$ cat src/rtl/pbch_scramble_qpsk_tx.sv
// pbch_scramble_qpsk_tx
// Transmit-side PBCH scrambler and QPSK mapper. One SSB worth of coded bits
// (Mpn of them) is XORed with the cell-specific Gold sequence, offset by the
// SSB index, and consecutive bit pairs are mapped to signed I/Q components.
//
// Ports
//   clk        : single clock, rising edge
//   rst        : synchronous, active-high reset
//   start      : one-cycle pulse beginning an SSB (only honoured when idle)
//   ncellid    : cell ID, used as the Gold-sequence c_init (sampled on start)
//   issb       : SSB index LSBs selecting the sequence offset (sampled on start)
//   in_bit     : coded PBCH bit
//   in_valid   : in_bit is valid this cycle
//   in_ready   : block accepts a bit this cycle
//   mod_i      : signed I component of the current symbol
//   mod_q      : signed Q component of the current symbol
//   out_valid  : one-cycle pulse, mod_i/mod_q carry a new symbol
//   done       : one-cycle pulse alongside the last symbol of the SSB

module pbch_scramble_qpsk_tx #(
    parameter int WORD_LENGTH = 8,
    parameter int AMP         = 45,
    parameter int Mpn         = 864,
    parameter int NC          = 1600
) (
    input  logic                          clk,
    input  logic                          rst,
    input  logic                          start,
    input  logic [9:0]                    ncellid,
    input  logic [1:0]                    issb,
    input  logic                          in_bit,
    input  logic                          in_valid,
    output logic                          in_ready,
    output logic signed [WORD_LENGTH-1:0] mod_i,
    output logic signed [WORD_LENGTH-1:0] mod_q,
    output logic                          out_valid,
    output logic                          done
);

    localparam logic [12:0] NC_W     = 13'(NC);
    localparam logic [12:0] MPN_W    = 13'(Mpn);
    localparam logic [9:0]  LAST_BIT = 10'(Mpn - 1);
    localparam logic signed [WORD_LENGTH-1:0] POS_AMP = WORD_LENGTH'(AMP);
    localparam logic signed [WORD_LENGTH-1:0] NEG_AMP = WORD_LENGTH'(-AMP);

    typedef enum logic [1:0] {
        ST_IDLE   = 2'd0,
        ST_LOAD   = 2'd1,
        ST_WARMUP = 2'd2,
        ST_RUN    = 2'd3
    } state_t;

    // One step of the x1 m-sequence: x1(n+31) = x1(n+3) ^ x1(n).
    function automatic logic [30:0] x1_step(input logic [30:0] x);
        return {x[3] ^ x[0], x[30:1]};
    endfunction

    // One step of the x2 m-sequence: x2(n+31) = x2(n+3)^x2(n+2)^x2(n+1)^x2(n).
    function automatic logic [30:0] x2_step(input logic [30:0] x);
        return {x[3] ^ x[2] ^ x[1] ^ x[0], x[30:1]};
    endfunction

    state_t                          state_r;
    state_t                          state_next_s;
    logic [30:0]                     x1_r;
    logic [30:0]                     x2_r;
    logic [12:0]                     warm_cnt_r;
    logic [9:0]                      bit_cnt_r;
    logic                            s_i_r;
    logic [9:0]                      ncellid_r;
    logic [1:0]                      issb_r;
    logic                            in_ready_r;
    logic signed [WORD_LENGTH-1:0]   mod_i_r;
    logic signed [WORD_LENGTH-1:0]   mod_q_r;
    logic                            out_valid_r;
    logic                            done_r;

    logic                            c_s;
    logic                            s_s;
    logic                            accept_s;
    logic                            last_bit_s;
    logic                            in_ready_next_s;
    logic                            sym_fire_s;
    logic                            done_next_s;

    assign c_s        = x1_r[0] ^ x2_r[0];
    assign s_s        = in_bit ^ c_s;
    assign accept_s   = (state_r == ST_RUN) & in_valid & in_ready_r;
    assign last_bit_s = (bit_cnt_r == LAST_BIT);

    // State register.
    always_ff @(posedge clk) begin
        if (rst) begin
            state_r <= ST_IDLE;
        end else begin
            state_r <= state_next_s;
        end
    end

    // Next-state decode.
    always_comb begin
        state_next_s = state_r;
        case (state_r)
            ST_IDLE: begin
                if (start) begin
                    state_next_s = ST_LOAD;
                end else begin
                    state_next_s = ST_IDLE;
                end
            end
            ST_LOAD: begin
                state_next_s = ST_WARMUP;
            end
            ST_WARMUP: begin
                // The step taken in the cycle where the count is 1 is the last one.
                if (warm_cnt_r <= 13'd1) begin
                    state_next_s = ST_RUN;
                end else begin
                    state_next_s = ST_WARMUP;
                end
            end
            ST_RUN: begin
                if (accept_s && last_bit_s) begin
                    state_next_s = ST_IDLE;
                end else begin
                    state_next_s = ST_RUN;
                end
            end
            default: begin
                state_next_s = ST_IDLE;
            end
        endcase
    end

    // Output decode: values the output registers take at the next edge.
    always_comb begin
        in_ready_next_s = 1'b0;
        sym_fire_s      = 1'b0;
        done_next_s     = 1'b0;
        // Ready is registered, so it follows the state we are moving into;
        // leaving RUN on the final bit drops it together with the state change.
        if (state_next_s == ST_RUN) begin
            in_ready_next_s = 1'b1;
        end else begin
            in_ready_next_s = 1'b0;
        end
        // Odd-index bits complete a symbol.
        if (accept_s && bit_cnt_r[0]) begin
            sym_fire_s  = 1'b1;
            done_next_s = last_bit_s;
        end else begin
            sym_fire_s  = 1'b0;
            done_next_s = 1'b0;
        end
    end

    // Datapath: Gold generator, counters, symbol registers and output flags.
    always_ff @(posedge clk) begin
        if (rst) begin
            x1_r        <= 31'd0;
            x2_r        <= 31'd0;
            warm_cnt_r  <= 13'd0;
            bit_cnt_r   <= 10'd0;
            s_i_r       <= 1'b0;
            ncellid_r   <= 10'd0;
            issb_r      <= 2'd0;
            in_ready_r  <= 1'b0;
            mod_i_r     <= '0;
            mod_q_r     <= '0;
            out_valid_r <= 1'b0;
            done_r      <= 1'b0;
        end else begin
            in_ready_r  <= in_ready_next_s;
            out_valid_r <= sym_fire_s;
            done_r      <= done_next_s;
            case (state_r)
                ST_IDLE: begin
                    if (start) begin
                        ncellid_r <= ncellid;
                        issb_r    <= issb;
                    end
                end
                ST_LOAD: begin
                    x1_r       <= 31'h1;
                    x2_r       <= {21'd0, ncellid_r};
                    // Warm-up skips NC steps plus one SSB stride per index.
                    warm_cnt_r <= NC_W + (MPN_W * {11'd0, issb_r});
                    bit_cnt_r  <= 10'd0;
                    s_i_r      <= 1'b0;
                end
                ST_WARMUP: begin
                    x1_r       <= x1_step(x1_r);
                    x2_r       <= x2_step(x2_r);
                    warm_cnt_r <= warm_cnt_r - 13'd1;
                end
                ST_RUN: begin
                    if (accept_s) begin
                        x1_r      <= x1_step(x1_r);
                        x2_r      <= x2_step(x2_r);
                        bit_cnt_r <= bit_cnt_r + 10'd1;
                        if (!bit_cnt_r[0]) begin
                            s_i_r <= s_s;
                        end else begin
                            mod_i_r <= s_i_r ? NEG_AMP : POS_AMP;
                            mod_q_r <= s_s   ? NEG_AMP : POS_AMP;
                        end
                    end
                end
                default: begin
                    x1_r <= x1_r;
                end
            endcase
        end
    end

    assign in_ready  = in_ready_r;
    assign mod_i     = mod_i_r;
    assign mod_q     = mod_q_r;
    assign out_valid = out_valid_r;
    assign done      = done_r;

endmodule

$ cat config.mk
export PLATFORM = asap7
export DESIGN_NAME = pbch_scramble_qpsk_tx
export DESIGN_NICKNAME = d
export VERILOG_FILES = /design/src/rtl/pbch_scramble_qpsk_tx.sv
export SDC_FILE = /design/constraint.sdc
export NUM_CORES = 1
export LEC_CHECK = 0
export ABC_AREA = 1
export BUFFER_PORTS_ARGS = -buffer_cell BUFx2_ASAP7_75t_R
export CORE_ASPECT_RATIO = 0.5
export CORE_MARGIN = 1.5
export CORE_UTILIZATION = 55
export CORNER = BC
export CTS_CLUSTER_SIZE = 24
export DETAILED_ROUTE_END_ITERATION = 8
export PLACE_DENSITY = 0.88
export SKIP_CTS_REPAIR_TIMING = 1
export SKIP_LAST_GASP = 1
export SLEW_MARGIN = 15
export SYNTH_ARGS = -nofsm -noshare
export SYNTH_HDL_FRONTEND = slang
export SYNTH_SLANG_ARGS = --single-unit
export TNS_END_PERCENT = 1
$ cat constraint.sdc
# times in ps, capacitances in fF
create_clock -name clk -period 170 [get_ports clk]
set_input_delay 25.5 -clock clk [delete_from_list [all_inputs] [get_ports clk]]
set_output_delay 25.5 -clock clk [all_outputs]
set_load 5 [all_outputs]
**After elaboration in Yosys (flattened, before gate mapping)**

Index checks and enable logic that the tools add are counted.

- Add/subtract/negate cells: 3
- $mul: 1
- $lt $le $gt $ge: 1
- Eq/ne operators: 7
- Mux-type cells: 18
- Bitwise gates (word level): 9
- Reduce and logical (&&, ||, !) cells: 12

Operator list:

| kind | number |
|---|---|
| 31-bit one-hot mux with 3 select lines | 2 |
| 31-bit two-way mux | 2 |
| 13-bit one-hot mux with 2 select lines | 1 |
| 10-bit one-hot mux with 2 select lines | 1 |
| 8-bit two-way mux | 2 |
| 11-bit by 12-bit adder with 13-bit output, first input constant | 1 |
| 13-bit by 1-bit less-or-equal comparator with 1-bit output, second input constant | 1 |
| 13-bit by 1-bit subtractor with 13-bit output, second input constant | 1 |
| 10-bit by 1-bit adder with 10-bit output, second input constant | 1 |
| 10-bit == test, second input constant | 1 |
| 10-bit two-way mux | 1 |
| 2-bit one-hot mux with 4 select lines | 1 |
| 5-bit by 2-bit multiplier with 7-bit output, first input constant | 1 |
| 2-bit == test, second input constant | 3 |
| 1-bit two-way mux | 6 |
| 2-bit AND reduction | 3 |
| 3-bit AND reduction | 2 |
| 1-bit XOR | 6 |
| 2-bit != test, second input constant | 2 |
| 2-bit nonzero test | 2 |
| 3-bit nonzero test | 1 |
| 1-bit bitwise AND | 2 |
| 2-bit by 1-bit == test with 1-bit output, second input constant | 1 |
| 1-bit logical AND | 2 |
| other kinds (5) | 5 |

- Register bits after elaboration: 119
- Input port bits: 17
- Output and inout bits: 19
- Logic and storage cells: 64

**Longest topological paths before layout**

Gate-level depths: netlist of run 1.

- Depth in word-level cells: 8
- Gate-level depth with buffers: 8
- Gate-level depth less buffers: 8

**Worst setup path before layout of run 1**

No wires, ideal clock.

- Path kind: flip-flop to flip-flop
- From: register state_r[0]
- To: register x1_r[18]
- Setup time: 15.0 ps
- Data arrival time: 166.2 ps
- Required time: 155.0 ps
- Slack: -11.2 ps
- Stages on the path, launching flop included: 8
- Buffers on the path: 2
- Clock period less this slack: 181.2 ps
- Path through: DFFHQNx1 -> AND2x2 -> AO21x1 -> BUFx6f -> NOR2x2 -> BUFx6f -> AO22x2 -> AND2x4

- Longest elaborated chain between the ends: 5
- Elaborated cells on any way between the ends: 9
- Those cells by class: eq/ne (4); mux (1); bitwise (2); reduce/logical (2)

RTL lines:

| what | RTL line | RTL |
|---|---|---|
| from (decl) | 63 | `state_t state_r;` |
| from (signal assigned) | 96 | `state_r <= state_next_s;` |
| 2-bit == test | 88, 176 |  |
| 1-bit bitwise AND (2 in series) | 88 | `assign accept_s = (state_r == ST_RUN) & in_valid & in_ready_r;` |
| 2-bit != test (no source line) | - |  |
| 2-bit AND reduction (no source line) | - |  |
| to (signal assigned) | 192 | `x1_r <= x1_step(x1_r);` |
| to (signal assigned) | 198 | `x1_r <= x1_step(x1_r);` |
| to (signal assigned) | 210 | `x1_r <= x1_r;` |
| to (decl) | 65 | `logic [30:0] x1_r;` |

Parallel ways exist; a longest one is shown, timed or not.
A chain may end at the register's enable or synchronous reset.

**Worst setup path in the final report of run 1**

- From: register state_r[1]
- To: register warm_cnt_r[5]

- Longest elaborated chain between the ends: 2
- Elaborated cells on any way between the ends: 4
- Those cells by class: eq/ne (2); mux (1); reduce/logical (1)

RTL lines:

| what | RTL line | RTL |
|---|---|---|
| 2-bit == test / 2-bit by 1-bit == test with 1-bit output (equally long branches) | 176 | `case (state_r)` |
| 13-bit one-hot mux with 2 select lines / 2-bit nonzero test (equally long branches) | - |  |
| to (signal assigned) | 187 | `warm_cnt_r <= NC_W + (MPN_W * {11'd0, issb_r});` |
| to (signal assigned) | 194 | `warm_cnt_r <= warm_cnt_r - 13'd1;` |
| to (decl) | 67 | `logic [12:0] warm_cnt_r;` |

Parallel ways exist; a longest one is shown, timed or not.

==> results of run 1 <==
## layer usage
metal	part of all wire (%)	GRT usage (%)	vias up
M2	39	14.45	2592
M1	-	-	2020
M7	0	0	-
M6	0	0	0
M5	3.5	2.116	0
M4	6.9	1.810	53
M3	50	13.13	193
## cells in the mapped netlist
library cell | count | area share [%]
BUFx6f | 7 | 1.3
AO21x1 | 25 | 2.8
XOR2x2 | 5 | 1.0
AND2x4 | 47 | 8.8
AND3x1 | 10 | 1.1
OA21x2 | 34 | 4.5
AOI221x1 | 1 | 0.26
OA22x2 | 3 | 0.56
OR4x1 | 2 | 0.26
AND2x2 | 20 | 2.2
NOR3x1 | 3 | 0.62
NAND3x1 | 4 | 0.82
AND4x1 | 2 | 0.26
NAND2x1 | 39 | 4.4
OAI21x1 | 13 | 1.9
OAI22x1 | 1 | 0.19
DFFHQNx1 | 108 | 40
INVx1 | 92 | 5.2
AOI211x1 | 2 | 0.45
OR3x1 | 1 | 0.11
AO22x1 | 3 | 0.51
NAND2x2 | 1 | 0.19
OR2x2 | 1 | 0.11
INVx2 | 6 | 0.45
AOI21x1 | 22 | 3.3
BUFx3 | 1 | 0.11
OA211x2 | 12 | 1.8
XNOR2x2 | 1 | 0.21
BUFx2 | 33 | 3.1
AO22x2 | 47 | 8.8
NOR2x1 | 31 | 3.5
NOR2x2 | 4 | 0.75
## power groups by stage
stage / registers (uW) / logic [uW] / clock network (uW)
4_1_cts: 1130 / 817 / 521
2_1_floorplan: 1170 / 664 / 0
3_3_place_gp: 1170 / 806 / 0
3_5_place_dp: 1170 / 814 / 0
6_report: 1130 / 840 / 521
5_1_grt: 1140 / 873 / 545
## worst max path at each step
stage,endpoint,from
floorplan,x1_r[18],state_r[1]
global placement,warm_cnt_r[4],state_r[1]
detailed placement,warm_cnt_r[4],state_r[1]
CTS,warm_cnt_r[3],state_r[1]
global route,x1_r[19],state_r[1]
finish,warm_cnt_r[5],state_r[1]
## metrics by stage
stage	total power [uW]	setup TNS [ps]	cell area, um^2	hold WS (ps)
after floorplan	1831	-426.1	77.97	31.07
after global placement	1978	-792.9	83.69	37.38
after detailed placement	1986	-894.6	83.69	37.88
after CTS	2472	-782.3	85.73	-13.76
after global routing	2557	-847.1	87.89	9.312
final	2496	-522.3	87.89	11.37
## kinds of logic (layout without fill, tap and decap cells)
family                 count (synthesis)  after routing  synth area share, %
XOR/XNOR                               6              6                1.235
buffers and inverters                139            221                10.13
flip-flops                           108            108                40.43
AND/OR/NAND/NOR                      165            165                23.15
AO/OA/AOI/OAI                        163            163                25.06
## flip-flops by register name, indices dropped and copies added (netlist names)
register / count
x2_r: 31
bit_cnt_r: 10
issb_r: 2
state_r: 2
s_i_r: 1
out_valid: 1
warm_cnt_r: 13
done: 1
mod_q: 2
mod_i: 3
ncellid_r: 10
in_ready: 1
x1_r: 31
## cell type report
type                       count  area share, %
clock inverter                 5          1.062
inverter                      98          4.993
timing repair buffer         107          10.85
clock buffer                  11          1.261
multi-input combinational    334          43.98
sequential                   108          35.87
tap                           60          1.991
## worst register-to-register path, delay by kind of cell, from the launching register on
kind / cells / stage delay (ps)
flip-flops: 1 / 56
AO/OA/AOI/OAI: 2 / 28
buffers and inverters: 2 / 46
AND/OR/NAND/NOR: 2 / 40
==> qor.yml, run 1 <==
max_stage_delay_ps: 56
pwr-share-clk_pct: 20.9
layout.area.seq_um2: 31.52
clockBufferDepth: 2
grt-ovfl-total: 0
cts_root_buffer: "BUFx4"
maxCapViolCount: 0
area_growth_pct: 12.82
p_leak_uw: 0.05972
path_buf_inv: 2
synth-seq-area-share_pct: 40.43
maxSlewHeadroom_pct: 80.00
io_buffers: 35
synth_area_um2: 77.90
grt_pass1_vias: 4531
postSynthCellCount: 581
worstPathRequired_ps: 208
worst_slack_ps: -12.07
fin_nets: 675
drt-total-wl_um: 1191
die_area_um2: 226.4
core_area_um2: 136.0
p_sw_share_pct: 34.64
crit_fanout: 22
r2r_start: "state_r[1]"
cp.depth: 6
final_cell_mix: "DFFHQNx1, INVx1, BUFx2"
path_clk_slew_ps: 23
grt_max_degree: 33
yosysWarnings: 1
synth_nets: 598
cp_top_family: "flip-flops"
cts_sinks: 108
status: "finished, violations left"
r2r.worst_path.cells: 6
vias_per_cell: 6.719
first_pass_iters: 4
dp_hpwl_um: 851.1
vdd_ir_drop_max_mv: 9.136
via_count: 4858
drt_iter0_markers: 124
hold_violations: 0
finalNonFillerCells: 723
min_to: "bit_cnt_r[2]"
drive_gt1_share_pct: 46.61
power_switching_uw: 864.5
clock_latency_ps: 51
fp.dieW_um: 19.83
worstPathCellList: "BUFx4f, NAND2x2, NAND2x2, BUFx6f, OA22x2, AOI21x1"
wire_per_inst_um: 1.647
cp_common_cell: "NAND2x2"
p_per_area_nw_per_um2: 28390
synth.ff_latch_count: 108
rows: 30
drv_slew: 0
cp-start-kind: "register"
grt_setup_unrepaired: "true"
nFillCells: 546
grt_pass1_wl_um: 1983
fmax_mhz: 5492
post-place-ws_ps: -19.21
cp-end-kind: "register"
cts_tree: "done"
hp-class: "input pin to register"
final_util_pct: 64.61
drc: 0
placedCellCount: 681
start_util_pct: 57.27
min_path_cells: 4
setup_viol: 77
cts_buffers: 9
n_antenna_cell: 0
fp.dieH_um: 11.42
path_class: "register to register"
io_pins: 36
wl_m3_um: 600
post-route-period-util_pct: 107.1
drt-m2-wl_um: 465
multiInputGateArea_um2: 38.65
synth.distinct_cells: 32
rr_endpoint: "warm_cnt_r[5]"
violations: "negative setup slack"
period_minus_slack_ps: 182.1
worstMarginPinSlew_ps: 64.01
gp_congestion: 0.5317
grt_util_all_layers_pct: 6.488
wl_m4_um: 82
arrival_ps: 220
rrSetupSlack_ps: -12
cts_max_level: 3
hold_path.startpoint: "rst"
p_comb_share_pct: 33.7
fin_worst_skew_ps: 3.870
critPathSlowestCell: "DFFHQNx2"
ant_nets: 0
final_common_cell: "DFFHQNx1"
seqPwrFrac_pct: 45.5
p_int_uw: 1631
synth.avg_cell_area_um2: 0.1341
Power figures use the tool's default switching activity.
==> run 2, diff against run 1 <==
--- a/config.mk
+++ b/config.mk
@@ -6,7 +6,7 @@
 export NUM_CORES = 1
 export LEC_CHECK = 0
 export ABC_AREA = 1
-export BUFFER_PORTS_ARGS = -buffer_cell BUFx2_ASAP7_75t_R
+export BUFFER_PORTS_ARGS = -buffer_cell BUFx4_ASAP7_75t_R
 export CORE_ASPECT_RATIO = 0.5
 export CORE_MARGIN = 1.5
 export CORE_UTILIZATION = 55
==> run 2 against run 1 <==
Compared with the run above: the flow still finishes with violations (negative setup slack); critical path depth increased by 1; sequential cell count unchanged; non-clock buffer count decreased by 9; register-to-register slack improved by 3 ps; sequential share of layout area decreased by 0.070 points; die area unchanged; first-iteration DRC count decreased by 19%; maximum frequency increased by 1.5%; hold slack got worse by 8.2 ps; via count decreased by 2.0%; core utilization increased by 0.096 points; clock skew increased by 0.33 ps; critical endpoint is now x2_r[27].
==> qor.yml, run 2 (same netlist as run 1, synthesis figures left out) <==
via_count: 4760
arrival_ps: 223
worst_slack_ps: -9.371
drt-m2-wl_um: 481
hold_violations: 0
wire_per_inst_um: 1.689
cts_max_level: 3
dp_hpwl_um: 885.4
worstPathCellList: "BUFx6f, AND2x4, AO21x2, NOR2x2, BUFx6f, AO22x2, AND2x4"
n_antenna_cell: 0
cp-end-kind: "register"
vdd_ir_drop_max_mv: 8.280
grt_setup_unrepaired: "true"
fin_worst_skew_ps: 4.201
path_clk_slew_ps: 25
post-place-ws_ps: -7.089
fmax_mhz: 5575
maxSlewHeadroom_pct: 77.22
maxCapViolCount: 0
max_stage_delay_ps: 44
grt_pass1_wl_um: 2025
cp-start-kind: "register"
rows: 30
clock_latency_ps: 52
final_common_cell: "DFFHQNx1"
wl_m4_um: 75
cts_sinks: 108
fp.dieH_um: 11.42
total_power_uw: 2520
area_growth_pct: 12.99
violations: "negative setup slack"
core_area_um2: 136.0
p_per_area_nw_per_um2: 28620
r2r_start: "state_r[1]"
drv_slew: 0
cts_tree: "done"
top_layer: "M5"
p_leak_uw: 0.06065
die_area_um2: 226.4
crit_fanout: 21
nFillCells: 607
path_class: "register to register"
status: "finished, violations left"
critPathSlowestCell: "DFFHQNx1"
worstMarginPinSlew_ps: 72.91
cts_root_buffer: "BUFx4"
grt-ovfl-total: 0
fp.dieW_um: 19.83
first_pass_iters: 3
top_regs: "x1_r: 31 flops, x2_r: 31 flops, warm_cnt_r: 13 flops"
worstPathRequired_ps: 214
post-route-period-util_pct: 105.5
io_pins: 36
drive_gt1_share_pct: 45.72
ant_nets: 0
critPathLaunch: "state_r[1]"
drt-total-wl_um: 1206
clockBufferDepth: 2
wl_m3_um: 612
vias_per_cell: 6.667
setup_viol: 67
start_util_pct: 57.27
drt_iter0_markers: 100
grt_pass1_vias: 4552
hp-class: "input pin to register"
cts_buffers: 9
drc: 0
fin_nets: 666
final_cell_mix: "DFFHQNx1, INVx1, AND2x4"
grt_max_degree: 32
grt_util_all_layers_pct: 6.593
hold_path.startpoint: "ncellid[2]"
final_util_pct: 64.71
gp_congestion: 0.5358
period_minus_slack_ps: 179.4
io_buffers: 35
==> run 2: per-stage QoR <==
| step | instances | TNS, ps | cell area, um^2 | hold WS, ps |
|---|---|---|---|---|
| after floorplan | 581 | -426.1 | 77.97 | 31.07 |
| after global placement | 686 | -183.2 | 85.15 | 37.33 |
| after detailed placement | 686 | -342.5 | 85.15 | 38.02 |
| after CTS | 702 | -231.5 | 87.09 | -9.301 |
| after global routing | 714 | -533.7 | 88.02 | 1.372 |
| final | 714 | -312.9 | 88.02 | 3.153 |
==> run 2: power breakdown <==
group          total [uW]  switching, uW  internal, uW
Sequential           1130           60.6          1070
Combinational         846            452           394
Clock                 543            366           177
==> run 2: layout make-up <==
type / count / area (um^2) / area share (%)
multi-input cells: 334 / 38.65 / 43.91
flip-flops and latches: 108 / 31.51 / 35.80
repair buffers: 98 / 9.783 / 11.11
inverters: 98 / 4.389 / 4.986
well taps: 60 / 1.750 / 1.988
clock buffers: 10 / 1.035 / 1.176
clock inverters: 6 / 0.9040 / 1.027
==> run 2: per-layer routing <==
layer	up-vias	GRT usage, %
M4	47	1.741
M5	0	1.722
M1	2002	-
M7	-	0
M2	2550	14.93
M3	161	13.54
M6	0	0
==> run 2: worst paths after layout <==
check                               endpoint  slack (ps)  depth (start not counted)
worst min register to register  bit_cnt_r[9]          38                          1
worst max register to register      x2_r[27]          -9                          7
worst max-delay path                x2_r[27]          -9                          7
worst min-delay path            ncellid_r[2]           3                          3
==> run 2: critical path, delay by kind of cell, from the launching register on <==
family | cells | cell delay [ps]
flops | 1 | 44
compound gates | 2 | 42
simple gates | 3 | 42
buf+inv | 2 | 38
==> run 3, diff against run 2 <==
--- a/config.mk
+++ b/config.mk
@@ -9,11 +9,11 @@
 export BUFFER_PORTS_ARGS = -buffer_cell BUFx4_ASAP7_75t_R
 export CORE_ASPECT_RATIO = 0.5
 export CORE_MARGIN = 1.5
-export CORE_UTILIZATION = 55
+export CORE_UTILIZATION = 61
 export CORNER = BC
 export CTS_CLUSTER_SIZE = 24
 export DETAILED_ROUTE_END_ITERATION = 8
-export PLACE_DENSITY = 0.88
+export PLACE_DENSITY = 0.92
 export SKIP_CTS_REPAIR_TIMING = 1
 export SKIP_LAST_GASP = 1
 export SLEW_MARGIN = 15
==> constraint.sdc (replaced) <==
# times in ps, capacitances in fF
create_clock -name clk -period 185 [get_ports clk]
set_input_delay 27.75 -clock clk [delete_from_list [all_inputs] [get_ports clk]]
set_output_delay 27.75 -clock clk [all_outputs]
set_load 5 [all_outputs]
==> run 3 against run 2 <==
Compared with the run above: the flow now finishes without violations; count of clock-buffer cells in the layout up 1; critical endpoint is now x1_r[30]; global-route usage up 0.44 points; non-clock buffer count down 22; sequential cell count unchanged; sequential power down 7%; highest routed layer unchanged.
==> qor.yml, run 3 (same netlist as run 1, synthesis figures left out) <==
grt_setup_unrepaired: "true"
maxSlewHeadroom_pct: 81.13
wl_m4_um: 73
gp_congestion: 0.5431
first_pass_iters: 3
cp_common_cell: "AND2x2"
cts_buffers: 9
worstMarginPinSlew_ps: 60.39
hold_path.startpoint: "rst"
drt_iter0_markers: 120
cp-end-kind: "register"
via_count: 4744
hold_ws_ps: 2.285
drive_gt1_share_pct: 43.99
hold_violations: 0
clockBufferDepth: 2
fmax_mhz: 5444
max_stage_delay_ps: 56
wl_m3_um: 637
worst_slack_ps: 1.314
multiInputGateArea_um2: 38.59
path_buf_inv: 1
start_util_pct: 62.45
wire_per_inst_um: 1.774
cts_max_level: 3
hp-class: "input pin to register"
fp.dieW_um: 18.98
period_minus_slack_ps: 183.7
fin_nets: 644
cp_top_family: "flip-flops"
top_regs: "x1_r: 31 flops, x2_r: 31 flops, warm_cnt_r: 13 flops"
arrival_ps: 234
post-route-period-util_pct: 99.29
p_per_area_nw_per_um2: 26420
io_pins: 36
cts_tree: "done"
rows: 29
vias_per_cell: 6.875
worstPathRequired_ps: 236
cts_root_buffer: "BUFx4"
drc: 0
crit_fanout: 21
cts_sinks: 108
path_class: "register to register"
cp-start-kind: "register"
critPathSlowestCell: "DFFHQNx2"
ant_nets: 0
fin_worst_skew_ps: 4.419
n_antenna_cell: 0
core_area_um2: 124.7
rrSetupSlack_ps: 1
final_common_cell: "DFFHQNx1"
setup_viol: 0
grt_pass1_wl_um: 2011
fp.dieH_um: 10.99
grt-ovfl-total: 0
vdd_ir_drop_max_mv: 9.875
layout.area.seq_um2: 31.52
min_path_cells: 3
p_leak_uw: 0.05848
grt_pass1_vias: 4490
r2r_start: "state_r[1]"
area_growth_pct: 10.69
io_buffers: 35
r2r.worst_path.cells: 6
grt_util_all_layers_pct: 7.034
nFillCells: 567
drt-total-wl_um: 1224
rr_endpoint: "x1_r[30]"
path_clk_slew_ps: 23
dp_hpwl_um: 858.1
final_cell_mix: "DFFHQNx1, INVx1, AO22x2, AND2x4, BUFx4"
post-place-ws_ps: -5.616
clock_latency_ps: 51
min_to: "warm_cnt_r[2]"
worstPathCellList: "AND2x2, AO21x2, BUFx24, AND2x2, AO21x1, AND2x2"
status: "finished, final reports clean"
maxCapViolCount: 0
grt_max_degree: 43
drv_slew: 0
drt-m2-wl_um: 484
die_area_um2: 208.6
-- run 3: cell count changes in the layout (fill, tap and decap cells not counted), sizes merged --
cell,change
BUF,-21
INV,-1
-- run 3: power breakdown --
group | total [uW] | internal, uW | switching, uW
registers | 1050 | 983 | 63.5
clock network | 487 | 167 | 320
logic | 744 | 338 | 406
-- run 3: worst max-delay path by stage --
stage / from / endpoint / slack, ps / cells after the start
after CTS: state_r[1] / warm_cnt_r[5] / -10 / 6
after detailed placement: state_r[1] / warm_cnt_r[4] / -6 / 5
after floorplan: state_r[0] / x1_r[18] / 4 / 7
after global placement: state_r[1] / warm_cnt_r[4] / -3 / 5
after global routing: state_r[1] / x1_r[25] / -3 / 6
final: state_r[1] / x1_r[30] / 1 / 6
-- run 3: layer usage --
metal / part of all wire, % / vias to the layer above / track usage [%]
M3: 52 / 194 / 14.91
M1: - / 1958 / -
M7: 0 / - / 0
M6: 0 / 0 / 0
M2: 40 / 2548 / 15.49
M4: 6.0 / 44 / 1.826
M5: 2.4 / 0 / 1.719
-- run 3: cell type report --
type / count / area share [%]
multi-input combinational: 334 / 44.76
sequential: 108 / 36.56
timing repair buffer: 76 / 9.452
inverter: 98 / 5.090
tap: 58 / 1.961
clock buffer: 11 / 1.336
clock inverter: 5 / 0.8455
-- run 3: worst reg2reg max path, stage delays in order, from the launching register on --
cell and delay, ps:
DFFHQNx2 56, AND2x2 22, AO21x2 27, BUFx24 25
AND2x2 25, AO21x1 15, AND2x2 14
-- run 3: through the flow --
stage          total power (uW)  TNS (ps)  util, %  cell area, um^2  std cells
2_1_floorplan              1680         0        -            77.90        581
3_3_place_gp               1778    -15.30    66.36            82.77        659
3_5_place_dp               1790    -60.51    66.36            82.77        659
4_1_cts                    2245    -68.16    67.87            84.65        675
5_1_grt                    2337    -25.98    69.13            86.23        690
6_report                   2278         0    69.13            86.23        690
